## config.mk

```make
export PLATFORM = asap7
export DESIGN_NAME = fetch_sequencer
export DESIGN_NICKNAME = d
export VERILOG_FILES = /design/src/rtl/fetch_seq_pkg.sv /design/src/rtl/inst_byte_assembler.sv /design/src/rtl/fetch_sequencer.sv
export SDC_FILE = /design/constraint.sdc
export NUM_CORES = 1
export LEC_CHECK = 0
export ABC_AREA = 1
export BUFFER_PORTS_ARGS = -buffer_cell BUFx2_ASAP7_75t_R
export CORE_MARGIN = 1.2
export CORE_UTILIZATION = 40
export CORNER = TC
export DETAILED_ROUTE_END_ITERATION = 8
export GPL_TIMING_DRIVEN = 0
export MAX_ROUTING_LAYER = M5
export PLACE_DENSITY_LB_ADDON = 0.25
export SLEW_MARGIN = 10
export SYNTH_ARGS = -nofsm -noshare
export SYNTH_HDL_FRONTEND = slang
export SYNTH_SLANG_ARGS = --single-unit
```

## constraint.sdc

```tcl
# times in ps, capacitances in fF
create_clock -name clk_i -period 545 [get_ports clk_i]
set_clock_uncertainty 5 [all_clocks]
set_input_delay 163.5 -clock clk_i [delete_from_list [all_inputs] [get_ports clk_i]]
set_output_delay 163.5 -clock clk_i [all_outputs]
set_load 2 [all_outputs]
```

## src/rtl/fetch_seq_pkg.sv

```systemverilog
// Shared types and constants for the MIPS fetch sequencer.
// Holds the FSM state encoding and the PC alignment/range check used by the top.
package fetch_seq_pkg;

  typedef enum logic [2:0] {
    StIdle,
    StFetch,
    StDrain,
    StHold,
    StLoad,
    StFault
  } fetch_state_t;

  localparam int unsigned BYTES_PER_INST = 4;
  localparam logic [31:0] PC_STEP        = 32'd4;

  // True when a fetch at pc would be misaligned or run past the end of memory.
  // Computed in 33 bits so pc near 2^32 cannot wrap back into range.
  function automatic logic pc_bad(input logic [31:0] pc, input int unsigned mem_bytes);
    logic [32:0] last;
    last = {1'b0, pc} + 33'(BYTES_PER_INST - 1);
    return (pc[1:0] != 2'b00) || (last >= 33'(mem_bytes));
  endfunction

endpackage

```

## src/rtl/inst_byte_assembler.sv

```systemverilog
// Four-byte shift register that builds a big-endian instruction word.
// The first byte captured ends up in the most significant byte.
module inst_byte_assembler
  import fetch_seq_pkg::*;
(
  input  logic        clk_i,
  input  logic        rst_ni,
  input  logic        clr_i,
  input  logic        cap_i,
  input  logic [7:0]  byte_i,
  output logic [31:0] word_o
);

  logic [BYTES_PER_INST-1:0][7:0] bytes_q, bytes_d;

  always_comb begin
    bytes_d = bytes_q;
    if (clr_i) begin
      bytes_d = '0;
    end else if (cap_i) begin
      bytes_d = {bytes_q[BYTES_PER_INST-2:0], byte_i};
    end
  end

  always_ff @(posedge clk_i or negedge rst_ni) begin
    if (!rst_ni) begin
      bytes_q <= '0;
    end else begin
      bytes_q <= bytes_d;
    end
  end

  assign word_o = bytes_q;

endmodule

```

## src/rtl/fetch_sequencer.sv

```systemverilog
// Fetch-stage sequencer: reads four bytes per instruction over a byte-wide port,
// hands the word to decode over valid/ready, and arbitrates the port with a loader.
module fetch_sequencer
  import fetch_seq_pkg::*;
#(
  parameter int unsigned ADDR_W    = 9,
  parameter int unsigned MEM_BYTES = 400,
  parameter logic [31:0] RESET_PC  = 32'd0
) (
  input  logic              clk_i,
  input  logic              rst_ni,
  output logic [ADDR_W-1:0] mem_addr_o,
  output logic              mem_rd_en_o,
  input  logic [7:0]        mem_rdata_i,
  output logic              mem_wr_en_o,
  output logic [7:0]        mem_wdata_o,
  input  logic              ld_req_i,
  input  logic [ADDR_W-1:0] ld_addr_i,
  input  logic [7:0]        ld_wdata_i,
  output logic              ld_gnt_o,
  input  logic              redir_valid_i,
  input  logic [31:0]       redir_pc_i,
  output logic              inst_valid_o,
  input  logic              inst_ready_i,
  output logic [31:0]       inst_word_o,
  output logic [31:0]       inst_pc_o,
  output logic [31:0]       pc_plus4_o,
  output logic              fault_o
);

  fetch_state_t state_q, state_d;
  logic [1:0]   k_q, k_d;
  logic [31:0]  pc_q, pc_d;
  logic [31:0]  inst_pc_q, inst_pc_d;
  logic [31:0]  pc_plus4_q, pc_plus4_d;
  logic         inst_valid_q, inst_valid_d;
  logic         fault_q, fault_d;
  logic         asm_clr, asm_cap;

  // The assembler register doubles as the inst_word output register: its last
  // byte lands in DRAIN and it is left untouched while the word is held.
  inst_byte_assembler u_asm (
    .clk_i  (clk_i),
    .rst_ni (rst_ni),
    .clr_i  (asm_clr),
    .cap_i  (asm_cap),
    .byte_i (mem_rdata_i),
    .word_o (inst_word_o)
  );

  always_comb begin
    state_d     = state_q;
    k_d         = k_q;
    pc_d        = pc_q;
    inst_pc_d   = inst_pc_q;
    pc_plus4_d  = pc_plus4_q;
    asm_clr     = 1'b0;
    asm_cap     = 1'b0;
    mem_addr_o  = '0;
    mem_rd_en_o = 1'b0;
    mem_wr_en_o = 1'b0;
    mem_wdata_o = '0;
    ld_gnt_o    = 1'b0;

    unique case (state_q)
      StIdle: begin
        if (ld_req_i) begin
          state_d = StLoad;
        end else if (pc_bad(pc_q, MEM_BYTES)) begin
          state_d = StFault;
        end else begin
          state_d = StFetch;
          k_d     = 2'd0;
        end
      end
      StFetch: begin
        mem_rd_en_o = 1'b1;
        mem_addr_o  = pc_q[ADDR_W-1:0] + ADDR_W'(k_q);
        // Read data trails the address by one cycle, so k=0 only starts the word.
        asm_clr     = (k_q == 2'd0);
        asm_cap     = (k_q != 2'd0);
        if (k_q == 2'd3) begin
          state_d = StDrain;
          k_d     = 2'd0;
        end else begin
          k_d = k_q + 2'd1;
        end
      end
      StDrain: begin
        asm_cap    = 1'b1;
        inst_pc_d  = pc_q;
        pc_plus4_d = pc_q + PC_STEP;
        state_d    = StHold;
      end
      StHold: begin
        if (inst_ready_i) begin
          pc_d    = pc_q + PC_STEP;
          state_d = StIdle;
        end
      end
      StLoad: begin
        ld_gnt_o    = 1'b1;
        mem_wr_en_o = ld_req_i;
        mem_addr_o  = ld_addr_i;
        mem_wdata_o = ld_wdata_i;
        if (!ld_req_i) begin
          state_d = StIdle;
        end
      end
      StFault: begin
        state_d = StFault;
      end
      default: begin
        state_d = StIdle;
      end
    endcase

    // Redirect overrides everything above; a loader keeps the port until done.
    if (redir_valid_i) begin
      pc_d = redir_pc_i;
      k_d  = 2'd0;
      if (state_q != StLoad) begin
        state_d = StIdle;
      end
      if (state_q == StFetch || state_q == StDrain) begin
        asm_clr    = 1'b1;
        asm_cap    = 1'b0;
        inst_pc_d  = inst_pc_q;
        pc_plus4_d = pc_plus4_q;
      end
    end

    inst_valid_d = (state_d == StHold);
    fault_d      = (state_d == StFault);
  end

  always_ff @(posedge clk_i or negedge rst_ni) begin
    if (!rst_ni) begin
      state_q      <= StIdle;
      k_q          <= 2'd0;
      pc_q         <= RESET_PC;
      inst_pc_q    <= '0;
      pc_plus4_q   <= '0;
      inst_valid_q <= 1'b0;
      fault_q      <= 1'b0;
    end else begin
      state_q      <= state_d;
      k_q          <= k_d;
      pc_q         <= pc_d;
      inst_pc_q    <= inst_pc_d;
      pc_plus4_q   <= pc_plus4_d;
      inst_valid_q <= inst_valid_d;
      fault_q      <= fault_d;
    end
  end

  assign inst_valid_o = inst_valid_q;
  assign inst_pc_o    = inst_pc_q;
  assign pc_plus4_o   = pc_plus4_q;
  assign fault_o      = fault_q;

endmodule
```

## asap7_excerpts/config.mk

```make
# Some lines of asap7/config.mk
# A value set with ?= is a default, which the design's own settings replace.
export DONT_USE_CELLS          = *x1p*_ASAP7* *xp*_ASAP7*
export DONT_USE_CELLS          += SDF* ICG*
export IO_PLACER_H             ?= M4
export IO_PLACER_V             ?= M5
export MIN_ROUTING_LAYER       ?= M2
export MIN_CLK_ROUTING_LAYER   ?= M4
export MAX_ROUTING_LAYER       ?= M7
```

## asap7_excerpts/tech.lef

```lef
# Some lines of asap7/lef/asap7_tech_1x_201209.lef
LAYER M2
  TYPE ROUTING ;
  DIRECTION HORIZONTAL ;
  WIDTH 0.018 ;
  PITCH 0.045 0.036 ;
END M2
LAYER M3
  TYPE ROUTING ;
  DIRECTION VERTICAL ;
  PITCH 0.036 ;
  WIDTH 0.018 ;
END M3
LAYER M4
  TYPE ROUTING ;
  DIRECTION HORIZONTAL ;
  PITCH 0.048 ;
  WIDTH 0.024 ;
END M4
LAYER M5
  TYPE ROUTING ;
  DIRECTION VERTICAL ;
  PITCH 0.048 ;
  WIDTH 0.024 ;
END M5
LAYER M6
  TYPE ROUTING ;
  DIRECTION HORIZONTAL ;
  PITCH 0.064 ;
  WIDTH 0.032 ;
END M6
LAYER M7
  TYPE ROUTING ;
  DIRECTION VERTICAL ;
  PITCH 0.064 ;
  WIDTH 0.032 ;
  TYPE ROUTING ;
  DIRECTION VERTICAL ;
END M7
# Some lines of asap7/lef/asap7sc7p5t_28_R_1x_220121a.lef
SITE asap7sc7p5t
  CLASS CORE ;
  SIZE 0.054 BY 0.270 ;
END asap7sc7p5t
```

## asap7_excerpts/setRC.tcl

```tcl
# Some lines of asap7/setRC.tcl
# Resistance in kohm and capacitance in fF, per um of wire. Final timing uses extracted values instead.
set_layer_rc -layer M2 -resistance 4.62311E-02 -capacitance 1.84542E-01
set_layer_rc -layer M3 -resistance 3.63251E-02 -capacitance 1.53955E-01
set_layer_rc -layer M4 -resistance 2.03083E-02 -capacitance 1.89434E-01
set_layer_rc -layer M5 -resistance 1.93005E-02 -capacitance 1.71593E-01
set_layer_rc -layer M6 -resistance 1.18619E-02 -capacitance 1.76146E-01
set_layer_rc -layer M7 -resistance 1.25311E-02 -capacitance 1.47030E-01
set_wire_rc -signal -resistance 3.23151E-02 -capacitance 1.73323E-01
set_wire_rc -clock -resistance 5.13971E-02 -capacitance 1.44549E-01
```

## asap7_excerpts/cells.lib

```liberty
/* Parts of the Liberty data used for synthesis and timing (excerpt, values as in the source). It
   holds, for a selection of cell families, the type with the most instances after synthesis of run
   1. Some cells of the worst setup path after synthesis of run 1 are included. Some of that path's
   arcs have their delay table, in full. Of an arc's conditions, only those that set its delay on
   the path are kept. The other tables are samples, cut to their first index points. Units and
   nominal conditions, the same in each file, are given once. Other cells, attributes and tables are
   omitted. */
/* asap7/lib/NLDM/asap7sc7p5t_INVBUF_RVT_TT_nldm_220122.lib.gz */
library (asap7sc7p5t_INVBUF_RVT_TT_nldm_211120) {
  delay_model : table_lookup;
  capacitive_load_unit (1,ff);
  leakage_power_unit : "1pW";
  time_unit : "1ps";
  voltage_unit : "1V";
  input_threshold_pct_fall : 50;
  input_threshold_pct_rise : 50;
  nom_temperature : 25;
  nom_voltage : 0.7;
  output_threshold_pct_fall : 50;
  output_threshold_pct_rise : 50;
  slew_lower_threshold_pct_fall : 10;
  slew_lower_threshold_pct_rise : 10;
  slew_upper_threshold_pct_fall : 90;
  slew_upper_threshold_pct_rise : 90;
  operating_conditions (PVT_0P7V_25C) {
    process : 1;
    temperature : 25;
    voltage : 0.7;
  }
  cell (INVx1_ASAP7_75t_R) {
    area : 0.04374;
    leakage_power () {
      value : 51.1588;
    }
    pin (Y) {
      direction : output;
      function : "!A";
    }
    pin (A) {
      direction : input;
      capacitance : 0.619928;
    }
  }
}
/* asap7/lib/NLDM/asap7sc7p5t_SEQ_RVT_TT_nldm_220123.lib */
library (asap7sc7p5t_SEQ_RVT_TT_nldm_220123) {
  lu_table_template (delay_template_7x7) {
    variable_1 : input_net_transition;
    variable_2 : total_output_net_capacitance;
  }
  power_lut_template (passive_power_template_7x1) {
    variable_1 : input_transition_time;
  }
  cell (DFFASRHQNx1_ASAP7_75t_R) {
    area : 0.37908;
    leakage_power () {
      value : 288.555;
    }
    pin (QN) {
      direction : output;
      function : "IQN";
      timing () {
        related_pin : "CLK";
        timing_sense : non_unate;
        timing_type : rising_edge;
        cell_fall (delay_template_7x7) {
          index_1 ("5, 10, 20, 40, 80, 160, 320");
          index_2 ("0.72, 1.44, 2.88, 5.76, 11.52, 23.04, 46.08");
          values ( \
            "52.3163, 58.133, 67.2161, 80.6453, 102.26, 141.037, 216.121", \
            "54.0278, 59.8579, 68.9454, 82.3745, 103.994, 142.767, 217.848", \
            "57.3852, 63.2169, 72.3062, 85.7377, 107.359, 146.133, 221.215", \
            "63.0432, 68.8819, 77.9739, 91.4094, 113.046, 151.79, 226.828", \
            "71.2421, 77.1001, 86.1947, 99.6339, 121.274, 160.028, 235.072", \
            "82.509, 88.3227, 97.4044, 110.844, 132.466, 171.227, 246.26", \
            "97.6352, 103.419, 112.47, 125.896, 147.549, 186.348, 261.403" \
          );
        }
      }
    }
    pin (CLK) {
      direction : input;
      capacitance : 0.462899;
      internal_power () {
        when : "(!D * !RESETN * !SETN * !QN)";
        rise_power (passive_power_template_7x1) {
          index_1 ("5, 10, 20");
          values ( \
            "0.267014, 0.264108, 0.259228" \
          );
        }
      }
    }
    pin (D) {
      direction : input;
      capacitance : 0.561679;
    }
    pin (RESETN) {
      direction : input;
      capacitance : 0.73979;
    }
    pin (SETN) {
      direction : input;
      capacitance : 1.07945;
    }
    ff (IQN,IQNN) {
      clear : "!SETN";
      clocked_on : "CLK";
      next_state : "!D";
      preset : "!RESETN";
    }
  }
}
/* asap7/lib/NLDM/asap7sc7p5t_SIMPLE_RVT_TT_nldm_211120.lib.gz */
library (asap7sc7p5t_SIMPLE_RVT_TT_nldm_211120) {
  lu_table_template (delay_template_7x7_x1) {
    variable_1 : input_net_transition;
    variable_2 : total_output_net_capacitance;
  }
  cell (FAx1_ASAP7_75t_R) {
    area : 0.20412;
    pin (CON) {
      direction : output;
      function : "(!A * !B) + (!A * !CI) + (!B * !CI)";
      timing () {
        related_pin : "CI";
        timing_sense : negative_unate;
        timing_type : combinational;
        when : "(!A * B)";
        cell_rise (delay_template_7x7_x1) {
          index_1 ("5, 10, 20, 40, 80, 160, 320");
          index_2 ("0.72, 1.44, 2.88, 5.76, 11.52, 23.04, 46.08");
          values ( \
            "18.5292, 24.3588, 35.7799, 58.4032, 103.493, 193.529, 373.62", \
            "20.0723, 25.8776, 37.3081, 60.1437, 105.255, 195.299, 375.353", \
            "23.0903, 28.9828, 40.3977, 63.193, 108.287, 198.24, 378.392", \
            "29.4827, 35.5839, 47.0042, 69.6555, 114.823, 204.723, 384.704", \
            "38.4409, 46.6601, 60.2238, 83.0802, 127.573, 217.715, 398.184", \
            "50.8361, 61.5532, 79.7082, 108.747, 155.583, 244.996, 424.536", \
            "67.4513, 81.5754, 105.874, 144.815, 205.82, 300.854, 479.231" \
          );
        }
      }
    }
    pin (SN) {
      direction : output;
      function : "(A * B * !CI) + (A * !B * CI) + (!A * B * CI) + (!A * !B * !CI)";
    }
    pin (A) {
      direction : input;
      capacitance : 1.82696;
    }
    pin (B) {
      direction : input;
      capacitance : 1.99671;
    }
    pin (CI) {
      direction : input;
      capacitance : 1.49446;
    }
  }
  cell (NAND2x1_ASAP7_75t_R) {
    area : 0.08748;
    pin (Y) {
      direction : output;
      function : "(!A) + (!B)";
      timing () {
        related_pin : "B";
        timing_sense : negative_unate;
        timing_type : combinational;
        cell_rise (delay_template_7x7_x1) {
          index_1 ("5, 10, 20, 40, 80, 160, 320");
          index_2 ("0.72, 1.44, 2.88, 5.76, 11.52, 23.04, 46.08");
          values ( \
            "8.419, 11.4826, 17.3441, 28.825, 51.5979, 97.0323, 187.847", \
            "10.162, 13.1686, 19.0423, 30.5922, 53.3917, 98.8044, 189.635", \
            "13.3084, 16.7799, 22.6515, 34.1504, 57.0868, 102.469, 193.251", \
            "17.7759, 22.5123, 29.8862, 41.8162, 64.6018, 110.272, 200.694", \
            "24.1527, 30.6965, 40.686, 55.8825, 79.3889, 124.63, 215.237", \
            "33.4962, 42.2914, 56.0224, 77.1194, 108.249, 155.287, 246.146", \
            "47.5216, 58.9688, 78.0247, 106.629, 149.89, 212.137, 307.112" \
          );
        }
      }
    }
    pin (A) {
      direction : input;
      capacitance : 0.990183;
    }
    pin (B) {
      direction : input;
      capacitance : 0.990331;
    }
  }
  cell (NOR2x1_ASAP7_75t_R) {
    area : 0.08748;
    leakage_power () {
      value : 82.0628;
    }
    pin (Y) {
      direction : output;
      function : "(!A * !B)";
    }
    pin (A) {
      direction : input;
      capacitance : 1.00136;
    }
    pin (B) {
      direction : input;
      capacitance : 1.01718;
    }
  }
}
```

# ---- Use of the excerpt's cells after synthesis of run 1
# cell_type n total_area_um2
set synth_cell_usage {}
lappend synth_cell_usage {INVx1 161 7.042}
lappend synth_cell_usage {DFFASRHQNx1 133 50.418}
lappend synth_cell_usage {NOR2x1 132 11.547}
lappend synth_cell_usage {NAND2x1 109 9.535}
lappend synth_cell_usage {FAx1 1 0.204}
lappend synth_cell_usage {{other types (24)} 351 37.150}
lappend synth_cell_usage {total 887 115.896}

# ---- Slew, load and delay along the worst setup path after synthesis of run 1
# OpenSTA, ideal clock, no wires.
dict set report synth_path_start {
  path_type {register -> output}
  launch_clock_arrival_ps 0.0
}
# cell_type pins edges input_transition_ps load_fF cell_delay_ps out_arrival_ps
set synth_path_arcs {}
lappend synth_path_arcs {DFFASRHQNx1 {CLK to QN} {rise to fall} 0.0 4.68 73.9 73.9}
lappend synth_path_arcs {INVx1 {A to Y} {fall to rise} 49.6 1.53 23.0 96.9}
lappend synth_path_arcs {NAND2x1 {B to Y} {rise to fall} 26.4 1.91 16.0 112.9}
lappend synth_path_arcs {FAx1 {CI to CON} {fall to rise} 19.2 0.53 21.3 134.2}
lappend synth_path_arcs {BUFx2 {A to Y} {rise to rise} 39.0 5.45 36.2 170.4}
lappend synth_path_arcs {NAND2x1 {A to Y} {rise to fall} 28.1 1.99 16.2 186.6}
lappend synth_path_arcs {OR3x1 {A to Y} {fall to fall} 21.3 1.40 33.4 220.0}
lappend synth_path_arcs {NAND2x1 {B to Y} {fall to rise} 17.5 0.42 11.1 231.1}
lappend synth_path_arcs {AO32x1 {A2 to Y} {rise to rise} 21.1 2.00 32.7 263.8}
dict set report synth_capture {
  t_arrival_ps 263.8
  t_required_ps 376.5
  setup_slack_ps 112.7
}

==> impl_metrics.toml, run 1 <==
[cells_and_area]
final_net_count = 1288
diodes = 0
final_core_util_pct = 51.2
syn_to_final_growth_pct = 25.3
final_layout_size_suffix_gt1_share_pct = 31.6

[floorplanning]
core_area_um2 = 284
ios = 180
die_area_um2 = 377
start_util_pct = 40.8
die_w_um = 19.4
std_cell_rows = 62
die_h_um = 19.4

[power_and_ir_drop]
irDropWorstVdd_v = 0.00222
power_density_nw_per_um2 = 7000
clock_power_share_pct = 30.4
intPower_mw = 0.664
pwr-share-seq_pct = 34.1
power_mw = 1.02
p_switching_mw = 0.353
share_comb_of_total_power_pct = 35.5
swShare_pct = 34.7
p_leak_nw = 105

[place]
pre_cts_slack_ps = 77.6
dpl.hpwl_um = 2310
portBuffers = 179
gp_congestion = 0.646

[routing]
via_per_inst = 6.44
wl_per_cell_um = 2.13
drc = 0
drt-total-wl_um = 2900
dr_wl_m4_um = 232
vias = 8778
routed.top_layer = "M5"
ant_nets = 0
wl_m3_um = 1430
drt-m2-wl_um = 1130
drt-pass1-iter-count = 4
drtIter0Drc = 171

[synthesis]
synthesis.instances = 887
synthFlopType = "DFFASRHQNx1"
yosys.area.top_type = "DFFASRHQNx1"
netlist_top_cells_area = "DFFASRHQNx1 44%, NOR2x1 10%, NAND2x1 8.2%"
synth_top_area_share_pct = 43.5
syn_avg_cell_area_um2 = 0.131
ys_seq_area_share_pct = 43.5
synth_seq_cells = 133
yosysWarnings = 1
synth_area_um2 = 116
ys_types = 29
async_reset_ff_share_pct = 100

[worst_setup_path]
crit_type = "reg -> out"
cp_cell_sequence = "INVx1, NAND2x1, FAx1, BUFx3, NAND2x1, OR3x1, NAND2x1, AO32x1, BUFx2"
path_buf_inv = 3
worstPathMaxFanout = 6
cp.required_ps = 377
path_common_cell = "NAND2x1"
crit_family = "simple AND/OR/NAND/NOR gates"
endpoint_kind = "primary output"
slowest_stage = "DFFASRHQNx1"
cp_data_arrival_time_ps = 358
max_stage_delay_ps = 62
startpoint_type = "register"

[global_route]
grt_max_degree = 50
grt_pass1_vias = 8199
grt_overflow = 0
grt_usage_pct = 12.1
grt_pass1_wl_um = 4440

[clocking]
cts-root-buf = "BUFx4"
cts_htree_levels = 4
cts_sinks = 133
cts_hold_buffers = 0
cts_buffers = 17
clk_path_buf_depth = 2
insertion_delay_ps = 87
clk_pin_slew_worst_paths_ps = 15
cts_tree = "done"

[sta]
rsz0062_at_grt = "false"
post-route-period-util_pct = 96.6
fin_setup_tns_ps = 0
hold_viol_final = 0
max_slew_margin_pct = 64.2
slew_violations = 0
max_freq_ghz = 1.90
finalWorstSetupSlack_ps = 18.3
worst_pin_slew_ps = 115
setup_viol = 0
hold_ws_ps = 55.0
min_period_ps = 527

[status]
outcome = "finished, final reports clean"

[run]
cap_violations = 0

[hold_path]
hold_class = "reg -> reg"
[synthesized netlist by cell type, types with 4 or more instances]
master / count
AND2x2: 33
AND3x1: 14
AO21x1: 83
AO221x1: 27
AO22x1: 5
AO32x1: 7
AOI21x1: 9
AOI22x1: 4
BUFx2: 42
DFFASRHQNx1: 133
INVx1: 161
INVx2: 7
NAND2x1: 109
NAND2x2: 11
NAND3x1: 4
NOR2x1: 132
NOR2x2: 7
OA211x2: 33
OA21x2: 5
OAI21x1: 14
OR3x1: 9
XOR2x2: 26
[state kept, by name, indices dropped and copies added, names as in the netlist]
| signal | flops |
|---|---|
| pc_plus4_o | 32 |
| pc_q | 32 |
| u_asm.word_o | 32 |
| inst_pc_o | 30 |
| state_q | 3 |
| k_q | 2 |
| fault_o | 1 |
| inst_valid_o | 1 |
[cells in the final DEF, fill, tap and decap left out, types with 3 or more instances in the layout]
cell type      n
AOI21x1        9
DFFASRHQNx1  133
NAND2x1      109
AOI22x1        4
NOR2x1       132
OR3x1          9
NAND3x1        4
AO32x1         7
AO22x1         5
AND2x2        33
BUFx2        219
INVx4          4
TIEHIx1      133
OR2x2          3
AND3x1        14
AO21x1        83
BUFx10        20
XOR2x2        26
AO221x1       27
OA211x2       33
OA21x2         5
BUFx8          3
INVx1        161
BUFx3         10
OAI21x1       14
NAND2x2       11
INVx3          3
NOR2x2         7
INVx2          7
[layout make-up]
cell class | instances | area (µm²)
multi-input cells | 538 | 54.5
flip-flops and latches | 133 | 50.4
tie cells | 133 | 5.82
plain buffers | 46 | 3.46
well taps | 124 | 3.62
inverters | 169 | 7.52
fillers | 1622 | 139
clock inverters | 8 | 0.714
repair buffers | 187 | 14.5
clock buffers | 24 | 4.71
[power by group through the flow]
| stage | Sequential, mW | Combinational, mW | Clock (mW) |
|---|---|---|---|
| floorplan | 0.349 | 0.253 | 0 |
| global placement | 0.354 | 0.354 | 0 |
| detailed placement | 0.354 | 0.358 | 0 |
| CTS | 0.347 | 0.362 | 0.311 |
| global route | 0.350 | 0.380 | 0.322 |
| finish | 0.347 | 0.361 | 0.309 |
[path summary, 6_finish.rpt]
check | from | to | slack, ps | cells past startpoint
hold / removal | pc_plus4_o[2]$_DFFE_PN0P_ | pc_plus4_o[2]$_DFFE_PN0P_ | 55 | 1
max in group asynchronous | rst_ni | pc_q[14]$_DFFE_PN0P_ | 334 | 2
setup / recovery | pc_q[0]$_DFFE_PN0P_ | mem_addr_o[5] | 18 | 9
hold reg to reg | pc_plus4_o[2]$_DFFE_PN0P_ | pc_plus4_o[2]$_DFFE_PN0P_ | 55 | 1
setup reg to reg | pc_q[3]$_DFFE_PN0P_ | k_q[1]$_DFFE_PN0P_ | 134 | 12
min in group asynchronous | rst_ni | u_asm.word_o[25]$_DFFE_PN0P_ | 91 | 1
[metrics by stage]
| step | instances | cell area, µm² |
|---|---|---|
| 3_3_place_gp | 1322 | 138 |
| 6_report | 1362 | 145 |
| 2_1_floorplan | 1019 | 122 |
| 5_1_grt | 1362 | 145 |
| 4_1_cts | 1358 | 145 |
| 3_5_place_dp | 1324 | 139 |
[what timing repair did]
action,4_1_cts,5_1_grt
setup buffers,2,4
hold endpoints to repair,0,0
pin swaps,0,1
endpoints found under the setup margin,2,2
gates resized for setup,0,1
[cell families after synthesis]
logic type	count (synthesis)	synth area share (%)
AO/OA/AOI/OAI	189	17.8
XOR/XNOR	26	3.60
adder cells (fa/ha/maj)	1	0.176
buffers and inverters	215	9.46
flip-flops	133	43.5
other	1	0.0377
AND/OR/NAND/NOR	322	25.5
[layer usage]
layer / vias to the layer above / global-route usage (%)
M7: - / -
M6: 0 / -
M5: 0 / 2.41
M4: 116 / 2.56
M3: 553 / 19.1
M2: 4784 / 21.3
M1: 3325 / -
Power figures use the tool's default switching activity.
==> run 2, diff against run 1 <==
SYNTH_HIERARCHICAL = 1   (was default)
SYNTH_MINIMUM_KEEP_SIZE = 0   (was default)
==> impl_metrics.toml, run 2 <==
[synthesis]
synth_most_common_cell = "NOR2x1"
ys_types = 34
synthFlopType = "DFFASRHQNx1"
ys_seq_area_share_pct = 42.0
syn_avg_cell_area_um2 = 0.132
yosysWarnings = 33
yosys.area.top_type = "DFFASRHQNx1"
synthesis.instances = 909
synth_seq_cells = 133
netlist_top_cells_area = "DFFASRHQNx1 42%, NOR2x1 12%, NAND2x1 9.2%"
async_reset_ff_share_pct = 100
synth_common_cells = "160 x NOR2x1, 150 x INVx1, 133 x DFFASRHQNx1"
synth_area_um2 = 120
synth_top_area_share_pct = 42.0

[cells_and_area]
syn_to_final_growth_pct = 23.9
register_area_um2 = 50.4
diodes = 0
final_core_util_pct = 50.6
fillers = 1651
layout_common_cells = "207 x BUFx2, 158 x NOR2x1, 149 x INVx1"
multi_input_area_um2 = 59.4
final_layout_size_suffix_gt1_share_pct = 29.5
final_common_cell = "BUFx2"
final_net_count = 1308

[power_and_ir_drop]
power_density_nw_per_um2 = 5630
power_mw = 0.837
p_leak_nw = 112
irDropWorstVdd_v = 0.00200

[floorplanning]
die_w_um = 19.7
die_area_um2 = 389
die_h_um = 19.7
start_util_pct = 40.9
core_area_um2 = 294
ios = 180
std_cell_rows = 63

[worst_setup_path]
worstSetupEndpoint = "mem_addr_o[8]"
worstSetupPathDepth = 9
rrSetupSlack_ps = 131
startpoint_type = "register"
critPathLaunch = "k_q[0]$_DFFE_PN0P_"
crit_family = "simple AND/OR/NAND/NOR gates"
cp.required_ps = 377
worstPathMaxFanout = 4
max_stage_delay_ps = 72
slowest_stage = "DFFASRHQNx1"
cp_cell_sequence = "INVx2, NAND2x2, FAx1, NAND2x1, NOR2x1, INVx1, OR3x1, AO32x1, BUFx2"
cp_data_arrival_time_ps = 368
path_buf_inv = 3
endpoint_kind = "primary output"
reg2regPathDepth = 11
crit_type = "reg -> out"
r2r_start = "state_q[2]$_DFF_PN0_"
r2r-end = "u_asm/word_o[30]$_DFFE_PN0P_"

[hold_path]
hold_class = "reg -> reg"

[global_route]
gr-usage-m4_pct = 2.46
grt_usage_pct = 12.0
grt_pass1_wl_um = 4450
use_m3_pct = 16.6
grt.busiest_layer = "M2"
grt_overflow = 0
grt_use_m2_pct = 23.0
grt_max_degree = 52
grt_pass1_vias = 8107

[routing]
wl_m3_um = 1290
drt-m2-wl_um = 1210
ant_nets = 0
drtIter0Drc = 205
vias = 8843
via_per_inst = 6.40
dr_wl_m4_um = 269
drt-total-wl_um = 2920
wl_per_cell_um = 2.11
drc = 0
drt-pass1-iter-count = 4

[clocking]
cts_tree = "done"
clk_pin_slew_worst_paths_ps = 16
cts_buffers = 17
clk_path_buf_depth = 2
insertion_delay_ps = 85
cts_sinks = 133
cts-root-buf = "BUFx4"
cts_htree_levels = 4

[sta]
worst_pin_slew_ps = 107
post-route-period-util_pct = 98.3
rsz0062_at_grt = "true"
max_freq_ghz = 1.87
slew_violations = 0
min_period_ps = 536
setup_viol = 0
hold_viol_final = 0
max_slew_margin_pct = 66.4

[place]
gp_congestion = 0.637
portBuffers = 179
dpl.hpwl_um = 2320

[status]
outcome = "finished, final reports clean"

[run]
cap_violations = 0
run 2: cell types whose count changed in the layout (fill, tap and decap cells not counted), moves of 6 or more:
| cell | before | now |
|---|---|---|
| OA211x2 | 33 | 1 |
| AO21x1 | 83 | 76 |
| AOI21x1 | 9 | 16 |
| NAND2x2 | 11 | 19 |
| INVx1 | 161 | 149 |
| NOR2x1 | 132 | 158 |
| BUFx2 | 219 | 207 |
| NAND2x1 | 109 | 125 |
| NOR3x1 | 0 | 6 |
run 2: what timing repair did:
action,in CTS,in global routing
setup buffers,4,1
setup endpoints to repair,5,3
pin swaps,1,0
hold buffers,0,0
resized for setup,2,2
run 2: worst reg2reg max path, stage by stage (launching register included):
cell and delay (ps):
DFFASRHQNx1 69, INVx1 25, NOR2x1 22, AND3x1 32, BUFx2 42, BUFx2 44, AO21x1 35, BUFx6f 22
NOR2x2 35, BUFx12f 33, NAND2x1 18, NAND2x2 13
run 2: final cells by class:
class	count	share of cell area, %
buffer	40	2.46
clock buffer	19	2.50
clock inverter	11	0.647
inverter	152	4.50
multi-input combinational	582	40.0
sequential	133	33.9
tap	126	2.47
tie	133	3.91
timing repair buffer	186	9.67
run 2: through the flow:
stage | setup TNS, ps | instance area [µm²] | instances | setup WS, ps | hold slack [ps]
after global placement | 0 | 143 | 1345 | 43.2 | 53.4
final | 0 | 149 | 1382 | 9.00 | 53.0
after floorplan | 0 | 126 | 1040 | 91.8 | 51.0
after detailed placement | 0 | 143 | 1347 | 41.5 | 54.0
after global routing | -4.26 | 149 | 1382 | -4.26 | 55.7
after CTS | 0 | 149 | 1381 | 2.35 | 53.6
run 2: logic make-up after synthesis:
group                    Yosys count  share of synthesized area, %
buffers and inverters            192                          8.61
AO/OA/AOI/OAI                    170                          15.6
adder cells (fa/ha/maj)            1                         0.170
other                              2                        0.0728
flip-flops                       133                          42.0
AND/OR/NAND/NOR                  385                          30.1
XOR/XNOR                          26                          3.48
run 2: report_power, final:
| part | internal [mW] | switching, mW | leakage [nW] |
|---|---|---|---|
| Combinational | 0.121 | 0.158 | 82.3 |
| Sequential | 0.256 | 0.0298 | 22.8 |
| Clock | 0.150 | 0.123 | 6.63 |
| Total | 0.527 | 0.310 | 112 |
run 2: routing by layer:
layer | vias up | part of all wire, %
M2 | 4833 | 42
M1 | 3360 | -
M3 | 526 | 44
M6 | 0 | 0
M4 | 124 | 9.2
M5 | 0 | 5.1
M7 | - | 0
run 2: worst min path at each step:
stage                                          from                        end  cells past startpoint
after CTS                 pc_plus4_o[2]$_DFFE_PN0P_  pc_plus4_o[2]$_DFFE_PN0P_                      1
after global placement    pc_plus4_o[2]$_DFFE_PN0P_  pc_plus4_o[2]$_DFFE_PN0P_                      1
after floorplan           pc_plus4_o[2]$_DFFE_PN0P_  pc_plus4_o[2]$_DFFE_PN0P_                      1
after detailed placement  pc_plus4_o[2]$_DFFE_PN0P_  pc_plus4_o[2]$_DFFE_PN0P_                      1
final                     pc_plus4_o[2]$_DFFE_PN0P_  pc_plus4_o[2]$_DFFE_PN0P_                      1
after global routing      pc_plus4_o[2]$_DFFE_PN0P_  pc_plus4_o[2]$_DFFE_PN0P_                      1
